===== src/rtl/exec_ctrl.sv =====
// Execution controller: gates the core with a per-microcycle clock enable.
// It provides halt, step, run and run-to-breakpoint control from a debounced pushbutton.
module exec_ctrl #(
  parameter int DEBOUNCE_LEN = 50000,
  parameter int CNT_W        = 16
) (
  input  logic             clk,
  input  logic             res,
  input  logic             button,
  input  logic [1:0]       mode,
  input  logic [7:0]       bp_addr,
  input  logic [7:0]       pc,
  input  logic             fetch,
  output logic             core_en,
  output logic             halted,
  output logic             bp_hit,
  output logic [CNT_W-1:0] insn_count
);

  localparam int DCNT_W = $clog2(DEBOUNCE_LEN);
  localparam logic [DCNT_W-1:0] DCNT_MAX = DCNT_W'(DEBOUNCE_LEN - 1);

  localparam logic [1:0] ST_HALT = 2'd0;
  localparam logic [1:0] ST_STEP = 2'd1;
  localparam logic [1:0] ST_RUN  = 2'd2;

  localparam logic [1:0] MODE_HALT = 2'b00;
  localparam logic [1:0] MODE_STEP = 2'b01;
  localparam logic [1:0] MODE_RUN  = 2'b10;
  localparam logic [1:0] MODE_BP   = 2'b11;

  logic              s1_q, s1_d, s2_q, s2_d;
  logic              db_q, db_d, db_prev_q, db_prev_d;
  logic [DCNT_W-1:0] dcnt_q, dcnt_d;
  logic [1:0]        state_q, state_d;
  logic              moved_q, moved_d;
  logic              bp_hit_q, bp_hit_d;
  logic [CNT_W-1:0]  cnt_q, cnt_d;

  logic btn_pulse;
  logic fetch_done;
  logic stop_bp;

  // NOTE: every signal assigned in an always_comb gets a default first, so no path can infer a latch.
  always_comb begin
    s1_d      = button;
    s2_d      = s1_q;
    db_prev_d = db_q;
    db_d      = db_q;
    dcnt_d    = '0;
    // The level flips only after DEBOUNCE_LEN consecutive disagreeing cycles.
    if (s2_q != db_q) begin
      if (dcnt_q == DCNT_MAX) db_d = s2_q;
      else                    dcnt_d = dcnt_q + DCNT_W'(1);
    end
  end

  assign btn_pulse  = db_q & ~db_prev_q;
  assign fetch_done = fetch & moved_q;
  assign stop_bp    = fetch_done & (pc == bp_addr) & (mode == MODE_BP);

  always_comb begin
    state_d  = state_q;
    bp_hit_d = bp_hit_q;
    moved_d  = moved_q;
    core_en  = 1'b0;
    unique case (state_q)
      ST_HALT: begin
        if (btn_pulse) begin
          unique case (mode)
            MODE_STEP: state_d = ST_STEP;
            MODE_RUN, MODE_BP: begin
              state_d  = ST_RUN;
              bp_hit_d = 1'b0;
            end
            MODE_HALT: state_d = ST_HALT;
          endcase
        end
      end
      ST_STEP: begin
        // Stop before the next instruction is latched.
        core_en = ~fetch_done;
        if (fetch_done) state_d = ST_HALT;
      end
      ST_RUN: begin
        core_en = ~stop_bp;
        if (stop_bp) begin
          state_d  = ST_HALT;
          bp_hit_d = 1'b1;
        end else if (btn_pulse) begin
          state_d = ST_HALT;
        end
      end
      default: state_d = ST_HALT;
    endcase
    if (res) core_en = 1'b0;
    if (core_en) moved_d = 1'b1;
    // A fresh start clears moved so a resume at the breakpoint address proceeds.
    if (state_q == ST_HALT && state_d != ST_HALT) moved_d = 1'b0;
  end

  always_comb begin
    cnt_d = cnt_q;
    if (core_en & fetch) cnt_d = cnt_q + CNT_W'(1);
  end

  // NOTE: sequential state uses non-blocking assignments so every flop samples pre-edge values.
  always_ff @(posedge clk) begin
    if (res) begin
      s1_q      <= 1'b0;
      s2_q      <= 1'b0;
      db_q      <= 1'b0;
      db_prev_q <= 1'b0;
      dcnt_q    <= '0;
      state_q   <= ST_HALT;
      moved_q   <= 1'b0;
      bp_hit_q  <= 1'b0;
      cnt_q     <= '0;
    end else begin
      s1_q      <= s1_d;
      s2_q      <= s2_d;
      db_q      <= db_d;
      db_prev_q <= db_prev_d;
      dcnt_q    <= dcnt_d;
      state_q   <= state_d;
      moved_q   <= moved_d;
      bp_hit_q  <= bp_hit_d;
      cnt_q     <= cnt_d;
    end
  end

  assign halted     = (state_q == ST_HALT);
  assign bp_hit     = bp_hit_q;
  assign insn_count = cnt_q;

endmodule


===== config.mk =====
export PLATFORM = ihp-sg13g2
export DESIGN_NAME = exec_ctrl
export DESIGN_NICKNAME = d
export VERILOG_FILES = /design/src/rtl/exec_ctrl.sv
export SDC_FILE = /design/constraint.sdc
export NUM_CORES = 1
export LEC_CHECK = 0
export ABC_AREA = 1
export CAP_MARGIN = 10
export CELL_PAD_IN_SITES_DETAIL_PLACEMENT = 0
export CELL_PAD_IN_SITES_GLOBAL_PLACEMENT = 1
export CORE_ASPECT_RATIO = 1.2
export CORE_UTILIZATION = 48
export DETAILED_ROUTE_END_ITERATION = 16
export DONT_BUFFER_PORTS = 1
export PLACE_DENSITY = 0.87
export SLEW_MARGIN = 20
export SYNTH_ARGS = -nofsm -noshare
export SYNTH_HDL_FRONTEND = slang
export SYNTH_SLANG_ARGS = --single-unit

===== constraint.sdc =====
create_clock -name clk -period 1.7 [get_ports clk]
set_input_delay 0.085 -clock clk [delete_from_list [all_inputs] [get_ports clk]]
set_output_delay 0.085 -clock clk [all_outputs]
set_load 0.02 [all_outputs]

* Word level (Yosys, flattened, before mapping)
Index checks and enable logic that the tools add are counted.
Word-level totals: register bits after elaboration 40, bits in latches 0, RAM bits 0, memory bits (read-only) 0, input bits 22, output and inout port bits 19, word-level logic and storage cells 53, memories 0
Operators by class: add/subtract/negate cells 2, multiply operators 0, divide/modulo/power cells 0, order comparisons 0, eq/ne operators 11, shift-type cells 0, muxes and demuxes 12, bitwise gates (word level) 9, reductions and logical operators 10
Operators with widths (number):
- adder 16 x 1 -> 16 bit (second input constant) | 2
- == test 16 bit (second input constant) | 1
- one-hot mux 2 bit (3 select lines) | 2
- == test 8 bit | 1
- two-way mux 2 bit | 4
- == test 2 bit (second input constant) | 3
- bitwise AND 1 bit | 5
- == test 2 x 1 -> 1 bit (second input constant) | 2
- zero test 2 bit | 2
- two-way mux 1 bit | 4
- != test 2 x 1 -> 1 bit (second input constant) | 2
- NOT 1 bit | 4
- one-hot mux 1 bit (2 select lines) | 2
- AND reduction 4 bit | 1
- nonzero test 2 bit | 2
- OR reduction 2 bit | 2
- OR reduction 3 bit | 1
- != test 2 bit (second input constant) | 1
- AND reduction 2 bit | 1
- logical AND 1 bit | 1
- != test 1 bit | 1

* Longest topological paths before layout
Gate-level depths: netlist (run 1).
depth after elaboration 8, mapped depth 14, mapped depth without buffers 13

* Least setup slack after synthesis (run 1)
Ideal clock, no wire load.
kind reg2reg, start point reg cnt_q[3] (netlist: insn_count[3]), end point reg cnt_q[14] (netlist: insn_count[14]), library setup time 0.126 ns, arrival time 1.233 ns, data required time 1.574 ns, path slack 0.341 ns, stages on the path, launching flop included 10, path buffers 0, period minus slack after synthesis 1.359 ns, path through dfrbpq_1 nand2_1 nor2b_1 nand4_1 nor3_1 nand2_1 nor3_2 xor2_1 nand2_1 a21oi_1
Between the ends: cells in the longest elaborated chain, start to end 1
Ends and longest elaborated chain:
- from (decl) | line 38 | logic [CNT_W-1:0] cnt_q, cnt_d;
- from (signal assigned) | line 128 | cnt_q <= cnt_d;
- adder 16 x 1 -> 16 bit | line 104 | if (core_en & fetch) cnt_d = cnt_q + CNT_W'(1);
No other way between the ends. A chain may end at the register's enable or synchronous reset.

* Worst setup path after layout (run 1)
start point reg cnt_q[1] (netlist: insn_count[1]), end point reg cnt_q[15] (netlist: insn_count[15])
The elaborated chain is that of the path after synthesis.

==> summary.md, run 1 <==
| Metric | Value |
|---|---|
| Status | finished, final reports clean |
| Share of cells above drive strength 1 | 5.99% |
| Pin count of the biggest net entering global routing | 21 |
| Pwr dens | 393 nW/um2 |
| Num CTS Buffers | 9 |
| VDD IR-drop max | 3.25 mV |
| # diodes | 0 |
| GR Overflow Total | 0 |
| H-Tree Level Count | 3 |
| Clock Tree Root | buf_4 |
| Reg-to-reg setup timing slack | 0.24 ns |
| Hpwl dp | 4.52 mm |
| Fin crit share | 85.7% |
| Warnings, synthesis | 1 |
| Port Buf Inserts | 0 |
| Worst EP arrival | 1.55 ns |
| Final TNS setup | 0 ns |
| Max capacitance violation total | 0 |
| CTS tree | built |
| Detailed Route WL | 5.79 mm |
| Slew HR | 87.5% |
| Pre-antenna DRT Iters | 4 |
| Synth cell types | 24 |
| Post-synthesis sequential area ratio | 51.4% |
| CTS sink count | 40 |
| Clock Latency Late Sink | 0.22 ns |
| Reg2reg start | insn_count[1] |
| Hold Startpoint | mode[1] |
| Final setup viols | 0 |
| Synth Flop Type | dfrbpq_1 |
| Minimum clock period | 1.46 ns |
| Tightest Pin Transition | 0.314 ns |
| # fillers | 447 |
| Vias in the first global route | 1673 |
| Final Cell Area | 4330 um2 |
| GRT Overall Usage | 5.68% |
| Final Hold Vio Count | 0 |
| Leakage power | 213 nW |
| Placed instance area | 4130 um2 |
| FP Rows | 25 |
| Max-fanout violation count | 0 |
| I/O pin total | 41 |
| WS Path Type | reg -> reg |
| Cells after Synth | 258 |
| WL/cell | 18.3 um |
| Worst Clk Skew | 0.00410 ns |
| Final Max Slew Viols | 0 |
| Core area | 7620 um2 |
| Via count | 1627 |
| Nets@finish | 341 |
| Nature of the critical path startpoint | register |
| Via density | 5.13 |
| Global-route wire length before repair | 9.78 mm |
| Cell Area, Synth | 3810 um2 |
| RSZ-0062 raised after global routing | false |
| Initial antenna violation count | 0 |
| Routability congestion estimate | 0.465 |
| Crit path max fanout | 3 |
| Commonest non-fill, non-tap cell in the layout | nand2_1 |
| Die width | 116 um |
| Avg Cell Area, Syn | 14.8 um2 |
| HP Class | in -> reg |
| Fmax achieved | 0.686 GHz |
| Most frequent cells in the layout | nand2_1 (55), dfrbpq_1 (40), tiehi (40) |
| Area delta synth->final | 13.6% |
| Die area | 15400 um2 |
| Largest buffer count on any clock path | 2 |
| Drt drc | 0 |
| Tapcells | 0 |
| WP data required | 1.80 ns |
| Clk slew on worst S/H paths | 0.04 ns |
| Initial DRC Count | 99 |
| Crit. Startpoint | insn_count[1] |
| DRT antenna net count | 0 |
| Synthesized flop and latch total | 40 |
| Initial Utilization | 50.0% |
| Crit end category | register |
| Die Ht | 133 um |
cells by family after synthesis:
| family | count (synthesis) | share of synthesized area, % |
|---|---|---|
| AOI/OAI and AO/OA | 21 | 5.09 |
| xor gates and xnor gates | 16 | 6.09 |
| buffers and inverters | 34 | 5.24 |
| DFF | 40 | 51.4 |
| other | 1 | 0.190 |
| and+or+nand+nor | 146 | 32.0 |
power breakdown:
part / internal (W) / switching [W] / total, W
Sequential: 0.00127 / 0.000000914 / 0.00127
Combinational: 0.0000124 / 0.0000237 / 0.0000362
Clock: 0.000194 / 0.000199 / 0.000393
flip-flops by register name, summed over array words and instances, names as in the netlist:
| name | count |
|---|---|
| s1_q | 1 |
| dcnt_q | 16 |
| db_prev_d | 1 |
| s2_q | 1 |
| bp_hit | 1 |
| state_q | 2 |
| moved_q | 1 |
| db_prev_q | 1 |
| insn_count | 16 |
per-layer routing:
metal | GRT usage, % | up-vias | wire, um
Metal5 | 0 | - | 0
Metal4 | 0 | 0 | 31
Metal3 | 7.77 | 6 | 2250
Metal2 | 16.1 | 691 | 3510
Metal1 | - | 930 | -
worst max-delay path, stage by stage (launching register included):
cell,delay [ns]
dfrbpq_1,0.26
nand2_1,0.10
nor2_1,0.10
nand4_1,0.19
nor3_2,0.14
nand2_1,0.14
nor3_2,0.13
nand3_1,0.10
nand2_1,0.06
nand2_1,0.05
a21oi_1,0.07
cell usage after synthesis (4+ instances only):
master / count / share of area (%)
buf_1: 4 / 0.76
nand2_1: 55 / 10
nor3_1: 16 / 3.8
xnor2_1: 10 / 3.8
nor3_2: 4 / 1.7
nor2b_1: 13 / 3.1
nor2_1: 36 / 6.9
a21oi_1: 16 / 3.8
nand4_1: 5 / 1.4
nand3_1: 7 / 1.7
inv_1: 28 / 4.0
xor2_1: 6 / 2.3
dfrbpq_1: 40 / 51
timing repair:
action / in CTS / in global routing
setup buffers: 0 / 1
endpoints found under the setup margin: 0 / 2
gates resized for setup: 0 / 1
hold buffers: 2 / 0
hold endpoints to repair: 20 / 0
stage by stage:
step / power [W] / hold WS, ns / utilization (%) / worst slack [ns] / instances
after global routing: 0.00176 / 0.0491 / 56.8 / 0.0294 / 317
after CTS: 0.00172 / 0.0397 / 56.3 / 0.145 / 313
final: 0.00170 / 0.0469 / 56.8 / 0.243 / 317
after global placement: 0.00132 / 0.146 / 54.2 / 0.261 / 302
after detailed placement: 0.00132 / 0.147 / 54.2 / 0.166 / 302
after floorplan: 0.00132 / 0.175 / - / 0.341 / 297
area by class of cell:
cell class	instances	area [um2]	share of cell area, %
tie	40	290	6.71
timing repair buffer	17	143	3.31
clock buffer	9	131	3.02
sequential	40	1960	45.3
inverter	28	152	3.52
multi-input combinational	183	1650	38.2
final timing paths:
kind | endpoint | cells after the start
worst max-delay path | insn_count[15] | 10
worst min-delay path | state_q[0] | 3
worst max register to register | insn_count[15] | 10
worst min register to register | s2_q | 1
Note: power is estimated with default switching activity, not from simulation.
==> inputs of run 2 (changes only) <==
--- a/config.mk
+++ b/config.mk
@@ -10,10 +10,12 @@
 export CELL_PAD_IN_SITES_DETAIL_PLACEMENT = 0
 export CELL_PAD_IN_SITES_GLOBAL_PLACEMENT = 1
 export CORE_ASPECT_RATIO = 1.2
+export CORE_MARGIN = 20
 export CORE_UTILIZATION = 48
 export DETAILED_ROUTE_END_ITERATION = 16
 export DONT_BUFFER_PORTS = 1
 export PLACE_DENSITY = 0.87
+export SKIP_LAST_GASP = 1
 export SLEW_MARGIN = 20
 export SYNTH_ARGS = -nofsm -noshare
 export SYNTH_HDL_FRONTEND = slang
==> run 2 against run 1 <==
Clock-buffer cell count is the same. Routed wire length rose by 2.5%. Power is 0.23% higher. Global-route usage fell by 0.51 points. Non-clock buffer count is 1 lower. Core utilization shrank 0.55 points. Worst hold slack improved by 0.012 ns. Critical endpoint is now insn_count[14]. Largest cell class unchanged. Highest routed layer unchanged.
==> summary.md, run 2 (synthesized netlist as in run 1, its figures left out) <==
| Metric | Value |
|---|---|
| I/O pin total | 41 |
| Global-route wire length before repair | 9.50 mm |
| Die area | 16700 um2 |
| Most frequent cells in the layout | nand2_1 (55), dfrbpq_1 (40), tiehi (40) |
| Fmax achieved | 0.659 GHz |
| Share of cells above drive strength 1 | 5.38% |
| CTS sink count | 40 |
| Die Ht | 138 um |
| Crit path max fanout | 3 |
| WL/cell | 18.8 um |
| HP Class | in -> reg |
| Final Hold Vio Count | 0 |
| FP Rows | 25 |
| WS Path Type | reg -> reg |
| Pin count of the biggest net entering global routing | 21 |
| Die width | 121 um |
| Worst EP arrival | 1.62 ns |
| Leakage power | 219 nW |
| Tightest Pin Transition | 0.340 ns |
| Port Buf Inserts | 0 |
| Fin crit share | 89.3% |
| Final Max Slew Viols | 0 |
| Worst Clk Skew | 0.00473 ns |
| Hold WS | 0.0587 ns |
| Tapcells | 0 |
| Via count | 1591 |
| Placed Cells | 302 |
| Initial DRC Count | 48 |
| # diodes | 0 |
| H-Tree Level Count | 3 |
| VDD IR-drop max | 2.82 mV |
| GRT Overall Usage | 5.16% |
| Vias in the first global route | 1608 |
| Clock Latency Late Sink | 0.22 ns |
| Final TNS setup | 0 ns |
| Max-fanout violation count | 0 |
| Slew HR | 86.4% |
| Finished Layout Cells | 316 |
| Nature of the critical path startpoint | register |
| Minimum clock period | 1.52 ns |
| Max capacitance violation total | 0 |
| Hpwl dp | 4.62 mm |
| GR Overflow Total | 0 |
| Final setup viols | 0 |
| DRT antenna net count | 0 |
| Via density | 5.03 |
| Clk slew on worst S/H paths | 0.04 ns |
| Status | finished, final reports clean |
| Initial antenna violation count | 0 |
| Comb power frac | 2.1% |
| Crit end category | register |
| Core area | 7670 um2 |
| Drt drc | 0 |
| Largest buffer count on any clock path | 2 |
| Num CTS Buffers | 9 |
| Clock Tree Root | buf_4 |
| Seq pwr share | 74.6% |
| Clk network pwr share | 23.2% |
| Area delta synth->final | 13.1% |
| Pwr dens | 396 nW/um2 |
| Sw Share | 13.3% |
| Post-CTS setup repair buffer count | 0 |
| WP data required | 1.80 ns |
| CTS tree | built |
| Detailed Route WL | 5.93 mm |
| Cts repair resizes | 0 |
| Net Sw Power | 0.000227 W |
| Routability congestion estimate | 0.467 |
| Initial Utilization | 49.7% |
| Commonest non-fill, non-tap cell in the layout | nand2_1 |
| Pre-antenna DRT Iters | 4 |
| Nets@finish | 340 |
| RSZ-0062 raised after global routing | false |
| Internal power | 0.00148 W |
## run 2: cell types whose count changed in the layout (fill, tap and decap cells not counted)
cell / change
nor3_1: +1
nor3_2: -1
buf_2: -1
## run 2: worst paths after layout
path / from / end / slack (ns) / cells after the start
worst min register to register: s1_q / s2_q / 0.26 / 1
worst max register to register: insn_count[1] / insn_count[14] / 0.18 / 9
worst max-delay path: insn_count[1] / insn_count[14] / 0.18 / 9
worst min-delay path: mode[1] / state_q[0] / 0.06 / 3
## run 2: layout make-up
type | count | area (um2)
Timing Repair Buffer | 16 | 134
Tie cell | 40 | 290
Inverter | 28 | 152
Clock buffer | 9 | 131
Sequential cell | 40 | 1960
Multi-Input combinational cell | 183 | 1650
Fill cell | 448 | 3350
## run 2: layer usage
| metal | up-vias | routed length, um | share of wire, % | GRT usage [%] |
|---|---|---|---|---|
| Metal1 | 924 | - | - | - |
| Metal2 | 653 | 3500 | 59 | 13.7 |
| Metal3 | 14 | 2390 | 40 | 7.57 |
| Metal4 | 0 | 44 | 0.74 | 0 |
| Metal5 | - | 0 | 0 | 0 |
## run 2: worst max-delay path, stage by stage (launching register included)
cell      delay (ns)
dfrbpq_1        0.26
nand2_1         0.10
nor2_1          0.10
nand4_1         0.19
nor3_1          0.18
nand2_1         0.16
nor3_2          0.13
xor2_1          0.13
nand2_1         0.06
a21oi_1         0.08
## run 2: power groups by stage
stage | Clock [W] | Sequential, W | Combinational [W]
after global placement | 0 | 0.00129 | 0.0000261
after detailed placement | 0 | 0.00129 | 0.0000263
final | 0.000397 | 0.00127 | 0.0000362
after global routing | 0.000450 | 0.00127 | 0.0000418
after floorplan | 0 | 0.00129 | 0.0000272
after CTS | 0.000413 | 0.00127 | 0.0000332
## run 2: per-stage QoR
stage          power, W  util [%]  setup slack (ns)  instance area (um2)
4_1_cts         0.00172      56.0             0.169                 4290
2_1_floorplan   0.00132         -             0.341                 4100
3_5_place_dp    0.00132      53.8             0.206                 4130
6_report        0.00171      56.3             0.182                 4310
5_1_grt         0.00176      56.3           0.00693                 4310
3_3_place_gp    0.00132      53.8             0.235                 4130
## run 2: what timing repair did
| item | CTS | global route |
|---|---|---|
| endpoints found under the hold margin | 20 | 0 |
| endpoints found under the setup margin | 0 | 0 |
| hold buffers | 2 | 0 |
==> inputs of run 3 (changes only) <==
--- a/config.mk
+++ b/config.mk
@@ -6,6 +6,7 @@
 export NUM_CORES = 1
 export LEC_CHECK = 0
 export ABC_AREA = 1
+export ABC_CLOCK_PERIOD_IN_PS = 1700
 export CAP_MARGIN = 10
 export CELL_PAD_IN_SITES_DETAIL_PLACEMENT = 0
 export CELL_PAD_IN_SITES_GLOBAL_PLACEMENT = 1
@@ -14,6 +15,7 @@
 export CORE_UTILIZATION = 48
 export DETAILED_ROUTE_END_ITERATION = 16
 export DONT_BUFFER_PORTS = 1
+export MAX_ROUTING_LAYER = Metal4
 export PLACE_DENSITY = 0.87
 export SKIP_LAST_GASP = 1
 export SLEW_MARGIN = 20
==> run 3 against run 2 <==
Core utilization is the same. Combinational power about the same. Global-route usage up 2.0 points. Critical endpoint unchanged.
==> summary.md, run 3 (synthesized netlist as in run 1, its figures left out) <==
| Metric | Value |
|---|---|
| Status | finished, final reports clean |
| GR Overflow Total | 0 |
| Cts repair resizes | 0 |
| Fmax achieved | 0.657 GHz |
| Finished Core Util | 56.3% |
| Final Total Pwr | 0.00171 W |
| Worst hold endpoint | state_q[0] |
| FP Rows | 25 |
| Pwr dens | 396 nW/um2 |
| Final Max Slew Viols | 0 |
| Max-fanout violation count | 0 |
| Critical-path top delay cell | dfrbpq_1 |
| CP most frequent cell | nand2_1 |
| Clk slew on worst S/H paths | 0.04 ns |
| I/O pin total | 41 |
| Initial Utilization | 49.7% |
| Reg-to-reg setup timing slack | 0.18 ns |
| Clk network pwr share | 23.3% |
| Initial antenna violation count | 0 |
| Minimum clock period | 1.52 ns |
| Crit path max fanout | 3 |
| Commonest non-fill, non-tap cell in the layout | nand2_1 |
| Vias in the first global route | 1611 |
| Final Cell Area | 4310 um2 |
| Tapcells | 0 |
| Worst Clk Skew | 0.00519 ns |
| Metal3 wire len | 2.38 mm |
| # hold bufs at CTS | 2 |
| Internal power | 0.00148 W |
| Die Ht | 138 um |
| Worst EP arrival | 1.62 ns |
| HP Class | in -> reg |
| Tightest Pin Transition | 0.331 ns |
| Leakage power | 219 nW |
| Via density | 5.01 |
| CP cell instances | nand2_1 > nor2_1 > nand4_1 > nor3_1 > nand2_1 > nor3_2 > xor2_1 > nand2_1 > a21oi_1 |
| Place WS | 0.206 ns |
| Sw Share | 13.4% |
| Initial DRC Count | 56 |
| Drt drc | 0 |
| Post-CTS setup repair buffer count | 0 |
| VDD IR-drop max | 2.82 mV |
| Worst r2r path cells | 9 |
| Pin count of the biggest net entering global routing | 21 |
| Die area | 16700 um2 |
| RR Endpoint | insn_count[14] |
| Comb power frac | 2.1% |
| Fin crit share | 89.5% |
| Via count | 1582 |
| Reg2reg start | insn_count[1] |
| Largest buffer count on any clock path | 2 |
| DRT antenna net count | 0 |
| Placed instance area | 4130 um2 |
| Final setup margin | 0.178 ns |
| WP data required | 1.80 ns |
| Core area | 7670 um2 |
| Final TNS setup | 0 ns |
| RSZ-0062 raised after global routing | false |
| Net Sw Power | 0.000229 W |
| Global-route wire length before repair | 9.53 mm |
| Slew HR | 86.8% |
| Crit end category | register |
| Routed length on Metal2 | 3.56 mm |
| Die width | 121 um |
| Share of cells above drive strength 1 | 5.38% |
| WS Path Type | reg -> reg |
| Metal4 wire length | 22 um |
| CP max stage delay | 0.26 ns |
| Max capacitance violation total | 0 |
| CTS tree | built |
| # diodes | 0 |
| Num CTS Buffers | 9 |
| GRT Overall Usage | 7.12% |
| Final Hold Vio Count | 0 |
| Seq pwr share | 74.5% |
| Hold Path Cell Cnt | 3 |
| Port Buf Inserts | 0 |
| Detailed Route WL | 5.96 mm |
| Hpwl dp | 4.62 mm |
| Pre-antenna DRT Iters | 3 |
| Nature of the critical path startpoint | register |
| Clock Latency Late Sink | 0.22 ns |
| CTS sink count | 40 |
| H-Tree Level Count | 3 |
| Hold Startpoint | mode[1] |
| Nets@finish | 340 |
| WL/cell | 18.8 um |
| Most frequent cells in the layout | nand2_1 (55), dfrbpq_1 (40), tiehi (40) |
| Final setup viols | 0 |
| Area delta synth->final | 13.1% |
| Routability congestion estimate | 0.574 |
| Clock Tree Root | buf_4 |
[run 3: worst max-delay path: cells and delay by family, from the launching register on]
| kind | cells | cell delay (ns) |
|---|---|---|
| compound gates | 1 | 0.08 |
| xor+xnor | 1 | 0.13 |
| simple gates | 7 | 0.93 |
| flops | 1 | 0.26 |
[run 3: worst max-delay path by stage]
stage / endpoint / from / depth (start not counted) / slack (ns)
after floorplan: insn_count[14] / insn_count[3] / 9 / 0.34
after global placement: insn_count[14] / insn_count[0] / 9 / 0.24
after detailed placement: insn_count[14] / insn_count[0] / 9 / 0.21
after CTS: insn_count[14] / insn_count[0] / 9 / 0.17
after global routing: insn_count[14] / insn_count[0] / 9 / 0.007
final: insn_count[14] / insn_count[1] / 9 / 0.18
[run 3: layout make-up]
| class | count | area, um2 |
|---|---|---|
| repair buffers | 16 | 134 |
| fillers | 448 | 3350 |
| clock buffers | 9 | 131 |
| multi-input cells | 183 | 1650 |
| tie cells | 40 | 290 |
| flip-flops and latches | 40 | 1960 |
| inverters | 28 | 152 |
[run 3: metal layers]
| layer | part of all wire (%) | up-vias | track usage, % |
|---|---|---|---|
| Metal3 | 40 | 6 | 7.53 |
| Metal4 | 0.37 | 0 | 0 |
| Metal2 | 60 | 653 | 13.7 |
| Metal5 | 0 | - | - |
| Metal1 | - | 923 | - |
[run 3: metrics by stage]
stage	instances	hold slack, ns
floorplan	297	0.175
global placement	302	0.147
detailed placement	302	0.150
CTS	313	0.0420
global route	316	0.0507
finish	316	0.0546
[run 3: power by group through the flow]
stage | Clock, W | Combinational (W) | Sequential [W]
CTS | 0.000413 | 0.0000332 | 0.00127
global route | 0.000450 | 0.0000418 | 0.00127
finish | 0.000399 | 0.0000362 | 0.00127
floorplan | 0 | 0.0000272 | 0.00129
detailed placement | 0 | 0.0000263 | 0.00129
global placement | 0 | 0.0000261 | 0.00129
